==> config.mk <==
export PLATFORM = ihp-sg13g2
export DESIGN_NAME = uart_axi_sched_flat
export DESIGN_NICKNAME = d
export VERILOG_FILES = /design/src/rtl/uart_axi_sched_if.sv /design/src/rtl/uart_axi_sched.sv /design/src/flat_wrapper.sv
export SDC_FILE = /design/constraint.sdc
export NUM_CORES = 1
export LEC_CHECK = 0
export ABC_AREA = 0
export BUFFER_PORTS_ARGS = -buffer_cell sg13g2_buf_4
export CORE_MARGIN = 20
export CORE_UTILIZATION = 50
export CTS_BUF_LIST = sg13g2_buf_4 sg13g2_buf_8
export CTS_CLUSTER_DIAMETER = 120
export DETAILED_ROUTE_END_ITERATION = 6
export GPL_TIMING_DRIVEN = 1
export PLACE_DENSITY = 0.92
export SYNTH_ARGS = -nofsm -noshare
export SYNTH_HDL_FRONTEND = slang
export SYNTH_SLANG_ARGS = --single-unit
export TNS_END_PERCENT = 30
==> constraint.sdc <==
create_clock -name clk -period 2.5 [get_ports clk]
set_clock_uncertainty 0.2 [all_clocks]
set_input_delay 0.375 -clock clk [delete_from_list [all_inputs] [get_ports clk]]
set_output_delay 0.375 -clock clk [all_outputs]
set_load 0.02 [all_outputs]
==> src/rtl/uart_axi_sched_if.sv <==
// AXI4-lite link between uart_axi_sched (master) and the UART register block (slave).
interface uart_axi_sched_if;
  logic [3:0]  araddr;
  logic        arvalid;
  logic        arready;
  logic [31:0] rdata;
  logic [1:0]  rresp;
  logic        rvalid;
  logic        rready;
  logic [3:0]  awaddr;
  logic        awvalid;
  logic        awready;
  logic [31:0] wdata;
  logic [3:0]  wstrb;
  logic        wvalid;
  logic        wready;
  logic [1:0]  bresp;
  logic        bvalid;
  logic        bready;

  modport master (
    output araddr, arvalid, rready, awaddr, awvalid, wdata, wstrb, wvalid, bready,
    input  arready, rdata, rresp, rvalid, awready, wready, bresp, bvalid
  );

  modport slave (
    input  araddr, arvalid, rready, awaddr, awvalid, wdata, wstrb, wvalid, bready,
    output arready, rdata, rresp, rvalid, awready, wready, bresp, bvalid
  );
endinterface

==> src/rtl/uart_axi_sched.sv <==
// Shares the AXI4-lite UART port between an RX byte client and a TX client with round-robin
// arbitration and status polling. Define UART_SCHED_WORD_EN for 32-bit TX words sent as 4 bytes.
module uart_axi_sched #(
  parameter int unsigned POLL_GAP = 4
) (
  input  logic        clk,
  input  logic        rstn,
  input  logic        rx_req,
  output logic        rx_ack,
  output logic [7:0]  rx_data,
  input  logic        tx_req,
`ifdef UART_SCHED_WORD_EN
  input  logic [31:0] tx_data,
`else
  input  logic [7:0]  tx_data,
`endif
  output logic        tx_ack,
  output logic        busy,
  output logic        err,
  uart_axi_sched_if.master uart_axi
);

  localparam logic [3:0] ADDR_RX   = 4'h0;
  localparam logic [3:0] ADDR_TX   = 4'h4;
  localparam logic [3:0] ADDR_STAT = 4'h8;
  localparam logic       GNT_RX    = 1'b0;
  localparam logic       GNT_TX    = 1'b1;
  localparam logic [7:0] GAP_LOAD  = (POLL_GAP == 0) ? 8'd0 : 8'(POLL_GAP - 1);

  typedef enum logic [2:0] {
    IDLE, ST_AR, ST_R, RX_AR, RX_R, TX_W, TX_B, BACKOFF
  } state_t;

  state_t      state_q, state_d;
  logic        grant_q, grant_d;
  logic        last_grant_q, last_grant_d;
  logic [7:0]  gap_q, gap_d;
  logic        arvalid_q, arvalid_d;
  logic [3:0]  araddr_q, araddr_d;
  logic        rready_q, rready_d;
  logic        awvalid_q, awvalid_d;
  logic [3:0]  awaddr_q, awaddr_d;
  logic        wvalid_q, wvalid_d;
  logic [31:0] wdata_q, wdata_d;
  logic [3:0]  wstrb_q, wstrb_d;
  logic        bready_q, bready_d;
  logic [7:0]  rx_data_q, rx_data_d;
  logic        rx_ack_q, rx_ack_d;
  logic        tx_ack_q, tx_ack_d;
  logic        busy_q, busy_d;
  logic        err_q, err_d;
  logic [7:0]  tx_byte;
  logic        ar_hs, r_hs, aw_hs, w_hs, b_hs;
  logic        unused_rdata_hi;

  assign ar_hs = arvalid_q & uart_axi.arready;
  assign r_hs  = rready_q  & uart_axi.rvalid;
  assign aw_hs = awvalid_q & uart_axi.awready;
  assign w_hs  = wvalid_q  & uart_axi.wready;
  assign b_hs  = bready_q  & uart_axi.bvalid;
  assign unused_rdata_hi = ^uart_axi.rdata[31:8];

`ifdef UART_SCHED_WORD_EN
  logic [1:0] byte_q, byte_d;

  always_comb begin
    tx_byte = tx_data[7:0];
    case (byte_q)
      2'd1:    tx_byte = tx_data[15:8];
      2'd2:    tx_byte = tx_data[23:16];
      2'd3:    tx_byte = tx_data[31:24];
      default: tx_byte = tx_data[7:0];
    endcase
  end
`else
  assign tx_byte = tx_data;
`endif

  always_comb begin
    state_d      = state_q;
    grant_d      = grant_q;
    last_grant_d = last_grant_q;
    gap_d        = gap_q;
    arvalid_d    = arvalid_q;
    araddr_d     = araddr_q;
    rready_d     = rready_q;
    awvalid_d    = awvalid_q;
    awaddr_d     = awaddr_q;
    wvalid_d     = wvalid_q;
    wdata_d      = wdata_q;
    wstrb_d      = wstrb_q;
    bready_d     = bready_q;
    rx_data_d    = rx_data_q;
    rx_ack_d     = 1'b0;
    tx_ack_d     = 1'b0;
`ifdef UART_SCHED_WORD_EN
    byte_d       = byte_q;
`endif
    // Error responses are recorded but never abort the sequence.
    err_d = err_q | (r_hs & (|uart_axi.rresp)) | (b_hs & (|uart_axi.bresp));

    case (state_q)
      IDLE: begin
        // No grant in the ack cycle: the client has not yet had a chance to drop its request.
        if (!rx_ack_q && !tx_ack_q && (rx_req || tx_req)) begin
          grant_d      = (rx_req && tx_req) ? ~last_grant_q : tx_req;
          last_grant_d = grant_d;
          arvalid_d    = 1'b1;
          araddr_d     = ADDR_STAT;
          state_d      = ST_AR;
        end
      end
      ST_AR: begin
        if (ar_hs) begin
          arvalid_d = 1'b0;
          rready_d  = 1'b1;
          state_d   = ST_R;
        end
      end
      ST_R: begin
        if (r_hs) begin
          rready_d = 1'b0;
          if (grant_q == GNT_RX && uart_axi.rdata[0]) begin
            arvalid_d = 1'b1;
            araddr_d  = ADDR_RX;
            state_d   = RX_AR;
          end else if (grant_q == GNT_TX && !uart_axi.rdata[3]) begin
            awvalid_d = 1'b1;
            wvalid_d  = 1'b1;
            awaddr_d  = ADDR_TX;
            wdata_d   = {24'b0, tx_byte};
            wstrb_d   = 4'b0001;
            state_d   = TX_W;
          end else if (POLL_GAP == 0) begin
            state_d = IDLE;
          end else begin
            gap_d   = GAP_LOAD;
            state_d = BACKOFF;
          end
        end
      end
      BACKOFF: begin
        if (gap_q == 8'd0) begin
          state_d = IDLE;
        end else begin
          gap_d = gap_q - 8'd1;
        end
      end
      RX_AR: begin
        if (ar_hs) begin
          arvalid_d = 1'b0;
          rready_d  = 1'b1;
          state_d   = RX_R;
        end
      end
      RX_R: begin
        if (r_hs) begin
          rready_d  = 1'b0;
          rx_data_d = uart_axi.rdata[7:0];
          rx_ack_d  = 1'b1;
          state_d   = IDLE;
        end
      end
      TX_W: begin
        if (aw_hs) awvalid_d = 1'b0;
        if (w_hs)  wvalid_d  = 1'b0;
        // Address and data channels may complete in either order or together.
        if ((!awvalid_q || uart_axi.awready) && (!wvalid_q || uart_axi.wready)) begin
          bready_d = 1'b1;
          state_d  = TX_B;
        end
      end
      TX_B: begin
        if (b_hs) begin
          bready_d = 1'b0;
`ifdef UART_SCHED_WORD_EN
          if (byte_q == 2'd3) begin
            byte_d   = 2'd0;
            tx_ack_d = 1'b1;
            state_d  = IDLE;
          end else begin
            byte_d    = byte_q + 2'd1;
            arvalid_d = 1'b1;
            araddr_d  = ADDR_STAT;
            state_d   = ST_AR;
          end
`else
          tx_ack_d = 1'b1;
          state_d  = IDLE;
`endif
        end
      end
      default: state_d = IDLE;
    endcase

    busy_d = (state_d != IDLE);
  end

  always_ff @(posedge clk) begin
    if (!rstn) begin
      state_q      <= IDLE;
      grant_q      <= GNT_RX;
      last_grant_q <= GNT_TX;
      gap_q        <= 8'd0;
      arvalid_q    <= 1'b0;
      araddr_q     <= ADDR_STAT;
      rready_q     <= 1'b0;
      awvalid_q    <= 1'b0;
      awaddr_q     <= ADDR_TX;
      wvalid_q     <= 1'b0;
      wdata_q      <= 32'd0;
      wstrb_q      <= 4'd0;
      bready_q     <= 1'b0;
      rx_data_q    <= 8'd0;
      rx_ack_q     <= 1'b0;
      tx_ack_q     <= 1'b0;
      busy_q       <= 1'b0;
      err_q        <= 1'b0;
`ifdef UART_SCHED_WORD_EN
      byte_q       <= 2'd0;
`endif
    end else begin
      state_q      <= state_d;
      grant_q      <= grant_d;
      last_grant_q <= last_grant_d;
      gap_q        <= gap_d;
      arvalid_q    <= arvalid_d;
      araddr_q     <= araddr_d;
      rready_q     <= rready_d;
      awvalid_q    <= awvalid_d;
      awaddr_q     <= awaddr_d;
      wvalid_q     <= wvalid_d;
      wdata_q      <= wdata_d;
      wstrb_q      <= wstrb_d;
      bready_q     <= bready_d;
      rx_data_q    <= rx_data_d;
      rx_ack_q     <= rx_ack_d;
      tx_ack_q     <= tx_ack_d;
      busy_q       <= busy_d;
      err_q        <= err_d;
`ifdef UART_SCHED_WORD_EN
      byte_q       <= byte_d;
`endif
    end
  end

  assign uart_axi.arvalid = arvalid_q;
  assign uart_axi.araddr  = araddr_q;
  assign uart_axi.rready  = rready_q;
  assign uart_axi.awvalid = awvalid_q;
  assign uart_axi.awaddr  = awaddr_q;
  assign uart_axi.wvalid  = wvalid_q;
  assign uart_axi.wdata   = wdata_q;
  assign uart_axi.wstrb   = wstrb_q;
  assign uart_axi.bready  = bready_q;
  assign rx_data          = rx_data_q;
  assign rx_ack           = rx_ack_q;
  assign tx_ack           = tx_ack_q;
  assign busy             = busy_q;
  assign err              = err_q;

endmodule
==> src/flat_wrapper.sv <==
// flat-port wrapper written by rule: the top's interface ports become plain ports
module uart_axi_sched_flat 
#(
  parameter int unsigned POLL_GAP = 4
)
  (clk, rstn, rx_req, rx_ack, rx_data, tx_req, tx_data, tx_ack, busy, err, uart_axi_araddr, uart_axi_arvalid, uart_axi_rready, uart_axi_awaddr, uart_axi_awvalid, uart_axi_wdata, uart_axi_wstrb, uart_axi_wvalid, uart_axi_bready, uart_axi_arready, uart_axi_rdata, uart_axi_rresp, uart_axi_rvalid, uart_axi_awready, uart_axi_wready, uart_axi_bresp, uart_axi_bvalid);
  uart_axi_sched_if uart_axi_i ();
  input  logic clk;
  input  logic rstn;
  input  logic rx_req;
  output logic rx_ack;
  output logic [7:0] rx_data;
  input  logic tx_req;
  input  logic [7:0] tx_data;
  output logic tx_ack;
  output logic busy;
  output logic err;
  output wire logic [$bits(uart_axi_i.araddr)-1:0] uart_axi_araddr;
  output wire logic [$bits(uart_axi_i.arvalid)-1:0] uart_axi_arvalid;
  output wire logic [$bits(uart_axi_i.rready)-1:0] uart_axi_rready;
  output wire logic [$bits(uart_axi_i.awaddr)-1:0] uart_axi_awaddr;
  output wire logic [$bits(uart_axi_i.awvalid)-1:0] uart_axi_awvalid;
  output wire logic [$bits(uart_axi_i.wdata)-1:0] uart_axi_wdata;
  output wire logic [$bits(uart_axi_i.wstrb)-1:0] uart_axi_wstrb;
  output wire logic [$bits(uart_axi_i.wvalid)-1:0] uart_axi_wvalid;
  output wire logic [$bits(uart_axi_i.bready)-1:0] uart_axi_bready;
  input wire logic [$bits(uart_axi_i.arready)-1:0] uart_axi_arready;
  input wire logic [$bits(uart_axi_i.rdata)-1:0] uart_axi_rdata;
  input wire logic [$bits(uart_axi_i.rresp)-1:0] uart_axi_rresp;
  input wire logic [$bits(uart_axi_i.rvalid)-1:0] uart_axi_rvalid;
  input wire logic [$bits(uart_axi_i.awready)-1:0] uart_axi_awready;
  input wire logic [$bits(uart_axi_i.wready)-1:0] uart_axi_wready;
  input wire logic [$bits(uart_axi_i.bresp)-1:0] uart_axi_bresp;
  input wire logic [$bits(uart_axi_i.bvalid)-1:0] uart_axi_bvalid;
  assign uart_axi_araddr = uart_axi_i.araddr;
  assign uart_axi_arvalid = uart_axi_i.arvalid;
  assign uart_axi_rready = uart_axi_i.rready;
  assign uart_axi_awaddr = uart_axi_i.awaddr;
  assign uart_axi_awvalid = uart_axi_i.awvalid;
  assign uart_axi_wdata = uart_axi_i.wdata;
  assign uart_axi_wstrb = uart_axi_i.wstrb;
  assign uart_axi_wvalid = uart_axi_i.wvalid;
  assign uart_axi_bready = uart_axi_i.bready;
  assign uart_axi_i.arready = uart_axi_arready;
  assign uart_axi_i.rdata = uart_axi_rdata;
  assign uart_axi_i.rresp = uart_axi_rresp;
  assign uart_axi_i.rvalid = uart_axi_rvalid;
  assign uart_axi_i.awready = uart_axi_awready;
  assign uart_axi_i.wready = uart_axi_wready;
  assign uart_axi_i.bresp = uart_axi_bresp;
  assign uart_axi_i.bvalid = uart_axi_bvalid;
  uart_axi_sched #(.POLL_GAP(POLL_GAP)) u_core (.clk(clk), .rstn(rstn), .rx_req(rx_req), .rx_ack(rx_ack), .rx_data(rx_data), .tx_req(tx_req), .tx_data(tx_data), .tx_ack(tx_ack), .busy(busy), .err(err), .uart_axi(uart_axi_i));
endmodule
### Yosys cells after proc, flatten, opt, wreduce, memory -nomap -nowiden

Index checks and enable logic that the tools add are counted.

* memory bits (writable): 0
* flip-flop bits (word level): 43
* ROM bits: 0
* output and inout bits: 61
* latch bits: 0
* memories kept: 0

* equal/unequal tests: 20
* reduce and logical (&&, ||, !) cells: 39
* multiplexer cells: 41
* add/sub/neg operators: 1
* bitwise operators: 12
* div/mod/pow operators: 0
* shifts and indexed selects: 0
* $mul: 0
* order comparisons: 0

Operators with widths (count)
* 2-to-1 mux 8 bit: 4
* 2-to-1 mux 3 bit: 9
* one-hot mux 3 bit (8 select lines): 1
* != test 2 x 1 -> 1 bit (second input constant): 10
* AND reduction 5 bit: 4
* 2-to-1 mux 1 bit: 16
* one-hot mux 8 bit (2 select lines): 1
* equality test 3 bit (second input constant): 4
* 2-to-1 mux 4 bit: 3
* nonzero test 2 bit: 5
* zero test 8 bit: 1
* one-hot mux 1 bit (2 select lines): 4
* one-hot mux 4 bit (2 select lines): 1
* AND reduction 2 bit: 4
* AND reduction 4 bit: 2
* OR reduction 2 bit: 4
* subtractor 8 x 1 -> 8 bit (second input constant): 1
* AND 1 bit: 7
* equality test 3 x 2 -> 1 bit (second input constant): 2
* logical AND 1 bit: 6
* != test 2 bit (second input constant): 3
* AND reduction 3 bit: 2
* nonzero test 3 bit: 2
* zero test 1 bit: 5
* 7 further kinds: 12

### Longest topological paths before layout

Gate-level depths: netlist of the first run.

* word-level depth: 7
* depth in mapped cells: 8
* depth with buffers taken out: 5

### Least setup slack after synthesis of the first run

OpenSTA, ideal clock, no wires.

* path type: input port to flip-flop
* start: in uart_axi_rvalid
* end: reg u_core.gap_q[3]
* setup time: 127 ps
* setup slack: 1178 ps
* arrival time: 995 ps
* stages on the path: 5
* cell sequence: nand3_1 nor4_2 or2_2 nand4_1 o21ai_1

* cells in the longest elaborated chain, start to end: 3

Ends and longest elaborated chain
* start, declared: line flat_wrapper.sv:30 `input wire logic [$bits(uart_axi_i.rvalid)-1:0] uart_axi_rvalid;`
* AND 1 bit: line uart_axi_sched.sv:57 `assign r_hs = rready_q & uart_axi.rvalid;`
* != test 2 x 1 -> 1 bit (no source line)
* AND reduction 5 bit (no source line)
* end signal, assigned: line uart_axi_sched.sv:226 `gap_q <= gap_d;`
* end, declared: line uart_axi_sched.sv:37 `logic [7:0] gap_q, gap_d;`

No other way between the ends.
A chain may end at the register's enable or synchronous reset.

### Worst setup path in the final report of the first run

* start: reg u_core.state_q[1]
* end: reg u_core.gap_q[6]

* cells in the longest elaborated chain, start to end: 3
* elaborated cells on any way between the ends: 9
* those cells by class: 6 x eq/ne; 1 x mux; 2 x reduce/logical

Ends and longest elaborated chain
* start, declared: line uart_axi_sched.sv:34 `state_t state_q, state_d;`
* start signal, assigned: line uart_axi_sched.sv:223 `state_q <= state_d;`
* equality test 3 x 2 -> 1 bit / equality test 3 bit (equally long branches): line uart_axi_sched.sv:102 `case (state_q)`
* != test 2 bit (no source line), or another cell as far along
* AND reduction 5 bit (no source line)

Parallel ways exist; a longest one is shown, timed or not.

==> out/results.txt, run 1 <==
status - complete, no violations
TritonCTS Buffers - 9
initial antenna violation count - 0
Tap Count - 0
global route overflow - 0
pins over their fanout limit - 0
final period utilization - 62.5%
RSZ-0062 raised after global routing - false
Clock Tree Root - buf_4
Die Height - 129 microns
Synth Register Bits - 40
Core ar. - 0.00738 sq mm
dpl hpwl - 6850 microns
max frequency - 0.640 GHz
Worst Tran Pin Value - 0.278 ns
Synth top area share - 49.3%
Synth area leaders - dfrbpq_1 49%, buf_1 6.9%, a21oi_1 6.2%
P_leak - 168 nW
Metal3 wire len - 3610 microns
worst path cell trace - buf_1, nand3_1, nor4_1, o21ai_1, o21ai_1, and2_1
Final Power - 1.26 mW
top-count cell post-synth - dfrbpq_1
Crit. End Element - flip-flop
Routed WL - 8120 microns
Slew HR - 88.9%
Final GP Congestion - 0.572
Initial Util - 53.8%
DRT Pass-1 Iters - 4
fill count - 373
via count - 1885
total negative slack - 0 ns
Area growth syn-to-layout - 29.0%
# rows - 22
pin count of the biggest net entering global routing - 9
most used cell, CP - o21ai_1
commonest cells in the netlist - 40 x dfrbpq_1, 38 x buf_1, 32 x nand2_1
wire length per cell - 22.0 microns
max incr delay on CP - 0.29 ns
H-Tree Depth - 3
clock period minus worst slack - 1.56 ns
TritonCTS sink count - 40
Metal4 routed WL - 208 microns
hold bufs inserted after CTS - 0
maximum VDD drop - 4.32 mV
post-placement cell area - 0.00500 sq mm
Resize count post-CTS - 0
layout cell share with drive strength beyond 1 - 18.7%
n_diodes - 0
Max Cap Violations - 0
final worst slack - 0.936 ns
largest area contributor in the synthesized netlist - dfrbpq_1
Die Footprint - 0.0167 sq mm
final setup fails - 0
CTS tree - done
critical path arrival - 1.47 ns
CP required - 2.41 ns
vias per std cell - 5.11
synthesized area - 0.00398 sq mm
Clock transition at path regs - 0.04 ns
type of the most critical hold path - reg -> reg
Top FF cell, synth - dfrbpq_1
Tot GR Track Use - 6.96%
DR iter-0 viols - 97
Port Buffers - 55
Setup crit start kind - flip-flop
pre-CTS WS - 0.889 ns
final instance area - 0.00513 sq mm
Layout Nets - 424
Worst path slowest cell - nand3_1
Power per Cell Area - 246 mW/mm^2
Seq/Total Area, Yosys - 49.3%
critical path class - reg -> reg
Yosys cell types - 31
vias in the first global route - 2005
die width - 129 microns
# DRC - 0
wl on Metal2 - 4300 microns
final hold violations - 0
pins over their slew limit - 0
first-pass GRT wire length - 12600 microns
Synth Instances - 265
clock buffer depth - 2
syn_area_per_cell - 15.0 sq um
worst skew pair latency - 0.22 ns
Worst Path Max Fanout - 7
I/O pin total - 114
Setup Buffers After CTS - 0
Synth warnings - 1
Post-DRT Antenna Nets - 0
[critical path, delay by kind of cell (launching register included)]
kind	cells	cell delay (ns)
compound gates	2	0.19
buf+inv	1	0.17
flops	1	0.22
simple gates	3	0.67
[sequential cells by signal, indices dropped and copies added, names as in the netlist, 3 cells and up]
signal	count
u_core.gap_q	8
u_core.rx_data	8
u_core.state_q	3
u_core.uart_axi.wdata	8
[per-layer routing]
| layer | GRT usage [%] | part of all wire (%) |
|---|---|---|
| Metal2 | 17.5 | 53 |
| Metal3 | 11.1 | 44 |
| Metal4 | 0 | 2.6 |
| Metal5 | 0 | 0 |
[layout make-up]
cell class,instances,area [sq um],share of cell area [%]
repair buffers,68,893,17.4
flip-flops and latches,40,1960,38.2
tie cells,74,537,10.5
inverters,8,43.5,0.849
multi-input cells,170,1560,30.5
clock buffers,9,131,2.55
[where the power goes]
part           total (mW)  switching, mW  internal (mW)
registers           0.883        0.00618          0.877
logic               0.111         0.0675         0.0436
clock network       0.266          0.134          0.132
[kinds of logic (layout without fill, tap and decap cells)]
logic type,count (synthesis),in the layout,share of synthesized area (%)
AND/OR/NAND/NOR,120,120,27.6
other,2,74,0.365
AO/OA/AOI/OAI,49,49,11.4
buffers and inverters,53,85,11.0
XOR/XNOR,1,1,0.365
flip-flops,40,40,49.3
[path summary, 6_finish.rpt]
kind	start	endpoint	slack (ns)	depth (start not counted)
setup / recovery	u_core.state_q[1]$_SDFF_PN0_	u_core.gap_q[6]$_SDFFE_PN0P_	0.94	6
hold / removal	u_core.rx_data[7]$_SDFFE_PN0P_	u_core.rx_data[7]$_SDFFE_PN0P_	0.11	2
setup reg to reg	u_core.state_q[1]$_SDFF_PN0_	u_core.gap_q[6]$_SDFFE_PN0P_	0.94	6
hold reg to reg	u_core.rx_data[7]$_SDFFE_PN0P_	u_core.rx_data[7]$_SDFFE_PN0P_	0.11	2
[metrics by stage]
stage | cells | utilization [%] | hold WS [ns]
3_3_place_gp | 360 | 67.7 | 0.0956
5_1_grt | 369 | 69.4 | 0.0909
2_1_floorplan | 337 | - | 0.0843
4_1_cts | 369 | 69.4 | 0.107
6_report | 369 | 69.4 | 0.110
3_5_place_dp | 360 | 67.7 | 0.0988
[cell usage in the layout (no fill, tap or decap), types with 6 or more instances in the layout]
| cell type | n |
|---|---|
| nand2_1 | 32 |
| nand2b_1 | 19 |
| buf_1 | 13 |
| tielo | 33 |
| a21oi_1 | 27 |
| tiehi | 41 |
| o21ai_1 | 19 |
| dfrbpq_1 | 40 |
| nand3_1 | 14 |
| inv_1 | 8 |
| nor2b_1 | 7 |
| buf_4 | 64 |
| and2_1 | 6 |
| nor2_1 | 14 |
Note: power is estimated with default switching activity, not from simulation.
==> inputs of run 2 (changes only) <==
- CORE_UTILIZATION: 50 -> 45
- PLACE_DENSITY: 0.92 -> 0.88
- clock period: 2.5 -> 1.3 ns (I/O delays scaled with it)
==> run 2 against run 1 <==
Against the previous run:
- the flow now finishes with violations (negative setup slack)
- non-clock buffer count grew 51
- sequential share of layout area decreased by 4.3 points
- via count rose by 11%
- critical path depth increased by 1
- hold slack worse by 0.081 ns
- count of clock-buffer cells in the layout unchanged
- worst setup slack got worse by 0.94 ns
- register-to-register slack worse by 0.88 ns
- combinational power rose to 2.5 times the previous value
- sequential cell count did not move
- critical path type is now in -> reg
- largest cell class unchanged
==> out/results.txt, run 2 (synthesis gave the netlist of run 1 again) <==
DR iter-0 viols - 146 (+51%)
Switching Share - 16.9% (+0.37 points)
DP Cell Count - 385 (+6.9%)
Slew HR - 91.7% (+2.8 points)
Crit. End Element - flip-flop
power share of the combinational group - 11.2% (+2.4 points)
pin count of the biggest net entering global routing - 9 (unchanged)
status - complete, but fails checks
critical path arrival - 1.21 ns (-0.26 ns)
total negative slack - -0.00232 ns (-0.00232 ns)
Post-DRT Antenna Nets - 0 (unchanged)
share of power burned in registers - 68.1% (-2.0 points)
Core ar. - 0.00849 sq mm (+15%)
first-pass GRT wire length - 13400 microns (+6.2%)
start of the worst register-to-register path - u_core.state_q[1]$_SDFF_PN0_
die width - 134 microns (+3.7%)
CP required - 1.21 ns (-1.20 ns)
worst path cell trace - dlygate4sd3_1, or2_1, buf_1, a22oi_1, nor2_1, o21ai_1, a21oi_1
maximum VDD drop - 3.63 mV (-16%)
Final Power - 2.49 mW (+98%)
multi-input logic area - 0.00161 sq mm (+3.1%)
Final GP Congestion - 0.539 (-5.7%)
Clock Tree Root - buf_4
NetSw - 421 uW (+100%)
Worst Path Max Fanout - 3 (-4)
global route overflow - 0 (unchanged)
Tot GR Track Use - 6.92% (-0.049 points)
clock share of power - 20.7% (-0.4 points)
P_leak - 207 nW (+23%)
RSZ-0062 raised after global routing - true
TritonCTS Buffers - 9 (unchanged)
max frequency - 0.768 GHz
dpl hpwl - 6990 microns (+1.9%)
final hold violations - 0 (unchanged)
pre-CTS WS - -0.0815 ns (-0.971 ns)
I/O pin total - 114 (unchanged)
Power per Cell Area - 431 mW/mm^2 (+75%)
Crit path max-delay family - buffers and inverters
via count - 2092 (+11%)
Routed WL - 9030 microns (+11%)
Layout Nets - 475 (+12%)
vias in the first global route - 2095 (+4.5%)
final period utilization - 100%
CTS tree - done
pins over their fanout limit - 0 (unchanged)
Initial Util - 46.8% (-7.0 points)
Tap Count - 0 (unchanged)
fill count - 424 (+14%)
# rows - 24 (+9.1%)
Max Cap Violations - 0 (unchanged)
H-Tree Depth - 3 (unchanged)
# DRC - 0 (unchanged)
final instance area - 0.00579 sq mm (+13%)
Area growth syn-to-layout - 45.5%
pins over their slew limit - 0 (unchanged)
post-placement cell area - 0.00521 sq mm (+4.2%)
final worst slack - -0.00232 ns (-0.939 ns)
most common cell after layout, fill and taps aside - buf_4
failing checks - negative setup slack
initial antenna violation count - 0 (unchanged)
critical path class - in -> reg
Die Height - 134 microns (+3.7%)
final setup fails - 1 (+1)
vias per std cell - 4.98 (-2.5%)
Worst Tran Pin Value - 0.207 ns (-0.0706 ns)
clock period minus worst slack - 1.30 ns
worst hold start - uart_axi_wready
TritonCTS sink count - 40 (unchanged)
clock buffer depth - 2 (unchanged)
n_diodes - 0 (unchanged)
Port Buffers - 55 (unchanged)
Sequential Area - 0.00196 sq mm (+0.19%)
Setup crit start kind - input pin
crit path launch - tx_req
Clock transition at path regs - 0.04 ns (about the same)
Worst path slowest cell - dlygate4sd3_1
max incr delay on CP - 0.40 ns (+0.11 ns)
commonest non-fill, non-tap cells in the layout - 68 x buf_4, 41 x tiehi, 38 x dfrbpq_1, 33 x tielo, 32 x nand2_1
wire length per cell - 21.5 microns (-2.3%)
DRT Pass-1 Iters - 4 (unchanged)
layout cell share with drive strength beyond 1 - 22.6% (+3.9 points)
non-filler cells, final - 420 (+14%)
worst skew pair latency - 0.23 ns (about the same)
internal power component - 2.07 mW (+97%)
CP Buf/Inv Count - 2 (+1)
Die Footprint - 0.0180 sq mm (+7.6%)
type of the most critical hold path - in -> reg
[run 2: changes by cell type in the layout (fill, tap and decap cells not counted), moves of 3 or more]
cell / previous run / this run
nor2b_1: 7 / 4
nor2b_2: 1 / 4
buf_4: 64 / 68
dlygate4sd3_1: 0 / 19
buf_1: 13 / 30
buf_2: 0 / 10
[run 2: area by class of cell]
cell class / instances / share of cell area, %
flip-flops and latches: 40 / 33.9
multi-input cells: 170 / 27.9
repair buffers: 119 / 25.9
tie cells: 74 / 9.28
clock buffers: 9 / 2.26
inverters: 8 / 0.753
[run 2: worst reg2reg max path: cells and delay by family, from the launching register on]
| kind | cells | stage delay (ns) |
|---|---|---|
| AO/OA/AOI/OAI | 2 | 0.17 |
| flip-flops | 1 | 0.21 |
| AND/OR/NAND/NOR | 3 | 0.42 |
| buffers and inverters | 1 | 0.13 |
[run 2: what timing repair did]
action / CTS / global route
hold buffers: 19 / 0
gates resized for setup: 7 / 14
setup endpoints to repair: 16 / 21
cloned: 0 / 0
setup buffers: 1 / 7
pin swaps: 2 / 13
hold endpoints to repair: 21 / 0
[run 2: power by group through the flow]
stage / sequential, mW / combinational [mW] / clock [mW]
final: 1.70 / 0.279 / 0.517
after global routing: 1.70 / 0.302 / 0.581
after CTS: 1.70 / 0.262 / 0.533
after detailed placement: 1.72 / 0.224 / 0
after global placement: 1.71 / 0.220 / 0
after floorplan: 1.72 / 0.146 / 0
[run 2: per-layer routing]
layer   routed length (microns)  vias up  global-route usage (%)
Metal5                        0        -                       0
Metal4                      242        0                       0
Metal3                     3660       38                    9.87
Metal2                     5130      927                    19.0
Metal1                        -     1127                       -
[run 2: path summary, 6_finish.rpt]
| kind | slack, ns | end | depth (start not counted) |
|---|---|---|---|
| hold / removal | 0.03 | u_core.uart_axi.wvalid$_SDFFE_PN0P_ | 4 |
| setup reg to reg | 0.06 | u_core.gap_q[6]$_SDFFE_PN0P_ | 6 |
| setup / recovery | -0.002 | u_core.uart_axi.arvalid$_SDFFE_PN0P_ | 7 |
| hold reg to reg | 0.11 | u_core.rx_data[7]$_SDFFE_PN0P_ | 2 |
[run 2: metrics by stage]
step	utilization [%]	hold WS, ns
after floorplan	-	0.0843
after global placement	61.3	0.0950
after detailed placement	61.3	0.101
after CTS	66.9	0.0171
after global routing	68.1	0.0379
final	68.1	0.0292
==> inputs of run 3 (changes only) <==
- CELL_PAD_IN_SITES_DETAIL_PLACEMENT: unset -> 0
- CELL_PAD_IN_SITES_GLOBAL_PLACEMENT: unset -> 1
- CORE_UTILIZATION: 45 -> 33
- PLACE_DENSITY: 0.88 -> 0.87
==> run 3 against run 2 <==
Against the previous run:
- the flow still finishes with violations (negative setup slack)
- sequential power hardly changed
- hold slack got worse by 0.011 ns
- count of clock-buffer cells in the layout did not move
- maximum frequency decreased by 0.10%
- sequential share of layout area down 0.16 points
- cell count rose by 0.24%
- die area is 25% higher
- critical path depth is the same
- first-iteration DRC count is 46% lower
- worst setup slack worse by 0.0013 ns
- utilization fell by 18 points
- via count is 2.5% lower
- critical path type unchanged
- critical endpoint is now u_core.busy$_SDFF_PN0_
- largest power group unchanged
==> out/results.txt, run 3 (synthesis gave the netlist of run 1 again) <==
vias per std cell - 4.85 (-2.7%)
first-pass GRT wire length - 13300 microns (-0.43%)
non-filler cells, final - 421 (+0.24%)
layout cell share with drive strength beyond 1 - 23.3% (+0.66 points)
critical path class - in -> reg
clock period minus worst slack - 1.30 ns (+0.00132 ns)
Clock Tree Root - buf_4
Tap Count - 0 (unchanged)
CP Buf/Inv Count - 2 (unchanged)
pins over their slew limit - 0 (unchanged)
Max Cap Violations - 0 (unchanged)
final cell utilization of the core - 50.1% (-18 points)
Clock transition at path regs - 0.04 ns (about the same)
commonest non-fill, non-tap cells in the layout - 66 x buf_4, 41 x tiehi, 39 x dfrbpq_1, 33 x tielo, 33 x buf_1
failing checks - negative setup slack
RSZ-0062 raised after global routing - true
TritonCTS sink count - 40 (unchanged)
DR iter-0 viols - 79 (-46%)
vias in the first global route - 2071 (-1.1%)
Core ar. - 0.0116 sq mm (+36%)
Metal4 routed WL - 199 microns (-18%)
internal power component - 2.07 mW (-0.31%)
type of the most critical hold path - in -> reg
Metal3 wire len - 3750 microns (+2.5%)
CP required - 1.21 ns (about the same)
n_diodes - 0 (unchanged)
dpl hpwl - 7080 microns (+1.4%)
DP Cell Count - 386 (+0.26%)
# rows - 28 (+17%)
max frequency - 0.767 GHz (-0.10%)
clock buffer depth - 2 (unchanged)
# DRC - 0 (unchanged)
Tot GR Track Use - 5.49% (-1.4 points)
Worst Path Max Fanout - 3 (unchanged)
final instance area - 0.00581 sq mm (+0.38%)
status - complete, but fails checks
final hold violations - 0 (unchanged)
clock share of power - 20.9% (+0.2 points)
max incr delay on CP - 0.37 ns (-0.03 ns)
Layout Nets - 476 (+0.21%)
maximum VDD drop - 5.31 mV (+46%)
P_leak - 394 nW (+90%)
post-placement cell area - 0.00521 sq mm (about the same)
final period utilization - 100% (+0.10 points)
Slew HR - 92.1% (+0.33 points)
Crit. End Element - flip-flop
worst skew pair latency - 0.22 ns (about the same)
global route overflow - 0 (unchanged)
Final Power - 2.49 mW (-0.23%)
wire length per cell - 21.3 microns (-1.1%)
TritonCTS Buffers - 9 (unchanged)
power share of the combinational group - 10.9% (-0.3 points)
Port Buffers - 55 (unchanged)
Worst Tran Pin Value - 0.199 ns (-0.00822 ns)
fill count - 684 (+61%)
Area growth syn-to-layout - 46.1%
wl on Metal2 - 5010 microns (-2.4%)
Crit path max-delay family - buffers and inverters
critical path arrival - 1.21 ns (about the same)
Power per Cell Area - 428 mW/mm^2 (-0.61%)
Setup crit start kind - input pin
NetSw - 421 uW (about the same)
Final GP Congestion - 0.522 (-3.2%)
most common cell after layout, fill and taps aside - buf_4
H-Tree Depth - 3 (unchanged)
total negative slack - -0.00364 ns (-0.00132 ns)
via count - 2040 (-2.5%)
Worst path slowest cell - dlygate4sd3_1
pins over their fanout limit - 0 (unchanged)
initial antenna violation count - 0 (unchanged)
worst path cell trace - dlygate4sd3_1, buf_4, or2_1, and3_1, a221oi_1, and2_1, a21oi_1
final worst slack - -0.00364 ns (-0.00132 ns)
share of power burned in registers - 68.2% (about the same)
I/O pin total - 114 (unchanged)
final setup fails - 1 (unchanged)
DRT Pass-1 Iters - 4 (unchanged)
Routed WL - 8950 microns (-0.82%)
Switching Share - 16.9% (+0.056 points)
Post-DRT Antenna Nets - 0 (unchanged)
Die Footprint - 0.0224 sq mm (+25%)
pin count of the biggest net entering global routing - 9 (unchanged)
uppermost routed layer - Metal4
Initial Util - 34.3% (-12 points)
Die Height - 150 microns (+12%)
CTS tree - done
die width - 150 microns (+12%)
run 3: cell types whose count changed in the layout (fill, tap and decap cells not counted), moves of 2 or more:
cell	before	now
nand2_1	32	25
nand2_2	0	7
buf_1	30	33
a21oi_1	25	23
a21oi_2	2	4
buf_4	68	66
nor4_1	2	4
nor4_2	4	2
run 3: per-stage QoR:
| stage | worst slack (ns) | hold WS [ns] |
|---|---|---|
| finish | -0.00364 | 0.0178 |
| CTS | -0.00874 | 0.00311 |
| global route | -0.0881 | 0.00687 |
| global placement | -0.0642 | 0.0939 |
| detailed placement | -0.0892 | 0.0980 |
| floorplan | 0.0740 | 0.0843 |
run 3: per-layer routing:
| layer | global-route usage, % | vias up |
|---|---|---|
| Metal1 | - | 1129 |
| Metal2 | 14.5 | 879 |
| Metal3 | 8.25 | 32 |
| Metal4 | 0 | 0 |
| Metal5 | 0 | - |
run 3: repair_timing:
item                                    in CTS  in global routing
pin swaps                                    0                 16
hold endpoints to repair                    21                  0
gates resized for setup                      6                 18
setup buffers                                1                  6
endpoints found under the setup margin      25                 29
hold buffers                                19                  0
run 3: power by group through the flow:
stage | sequential, mW | clock, mW | combinational, mW
2_1_floorplan | 1.72 | 0 | 0.146
3_3_place_gp | 1.71 | 0 | 0.219
3_5_place_dp | 1.72 | 0 | 0.222
4_1_cts | 1.69 | 0.553 | 0.259
5_1_grt | 1.69 | 0.593 | 0.297
6_report | 1.70 | 0.520 | 0.272
run 3: worst paths after layout:
| path | startpoint | end | slack [ns] | cells after the start |
|---|---|---|---|---|
| hold / removal | uart_axi_awready | u_core.uart_axi.awvalid$_SDFFE_PN0P_ | 0.02 | 4 |
| setup / recovery | tx_req | u_core.busy$_SDFF_PN0_ | -0.004 | 7 |
| hold reg to reg | u_core.uart_axi.wdata[4]$_SDFFE_PN0P_ | u_core.uart_axi.wdata[4]$_SDFFE_PN0P_ | 0.11 | 2 |
| setup reg to reg | u_core.state_q[1]$_SDFF_PN0_ | u_core.uart_axi.wdata[3]$_SDFFE_PN0P_ | -0.004 | 9 |
run 3: layout make-up:
class	instances	area, sq um	share of cell area [%]
flip-flops and latches	40	1960	33.8
clock buffers	9	131	2.25
repair buffers	120	1510	25.9
inverters	8	43.5	0.750
tie cells	74	537	9.25
multi-input cells	170	1630	28.1
run 3: worst min-delay path, stage by stage:
cell     delay (ns)
buf_4          0.07
nand3_1        0.07
o21ai_1        0.05
nor2_1         0.03
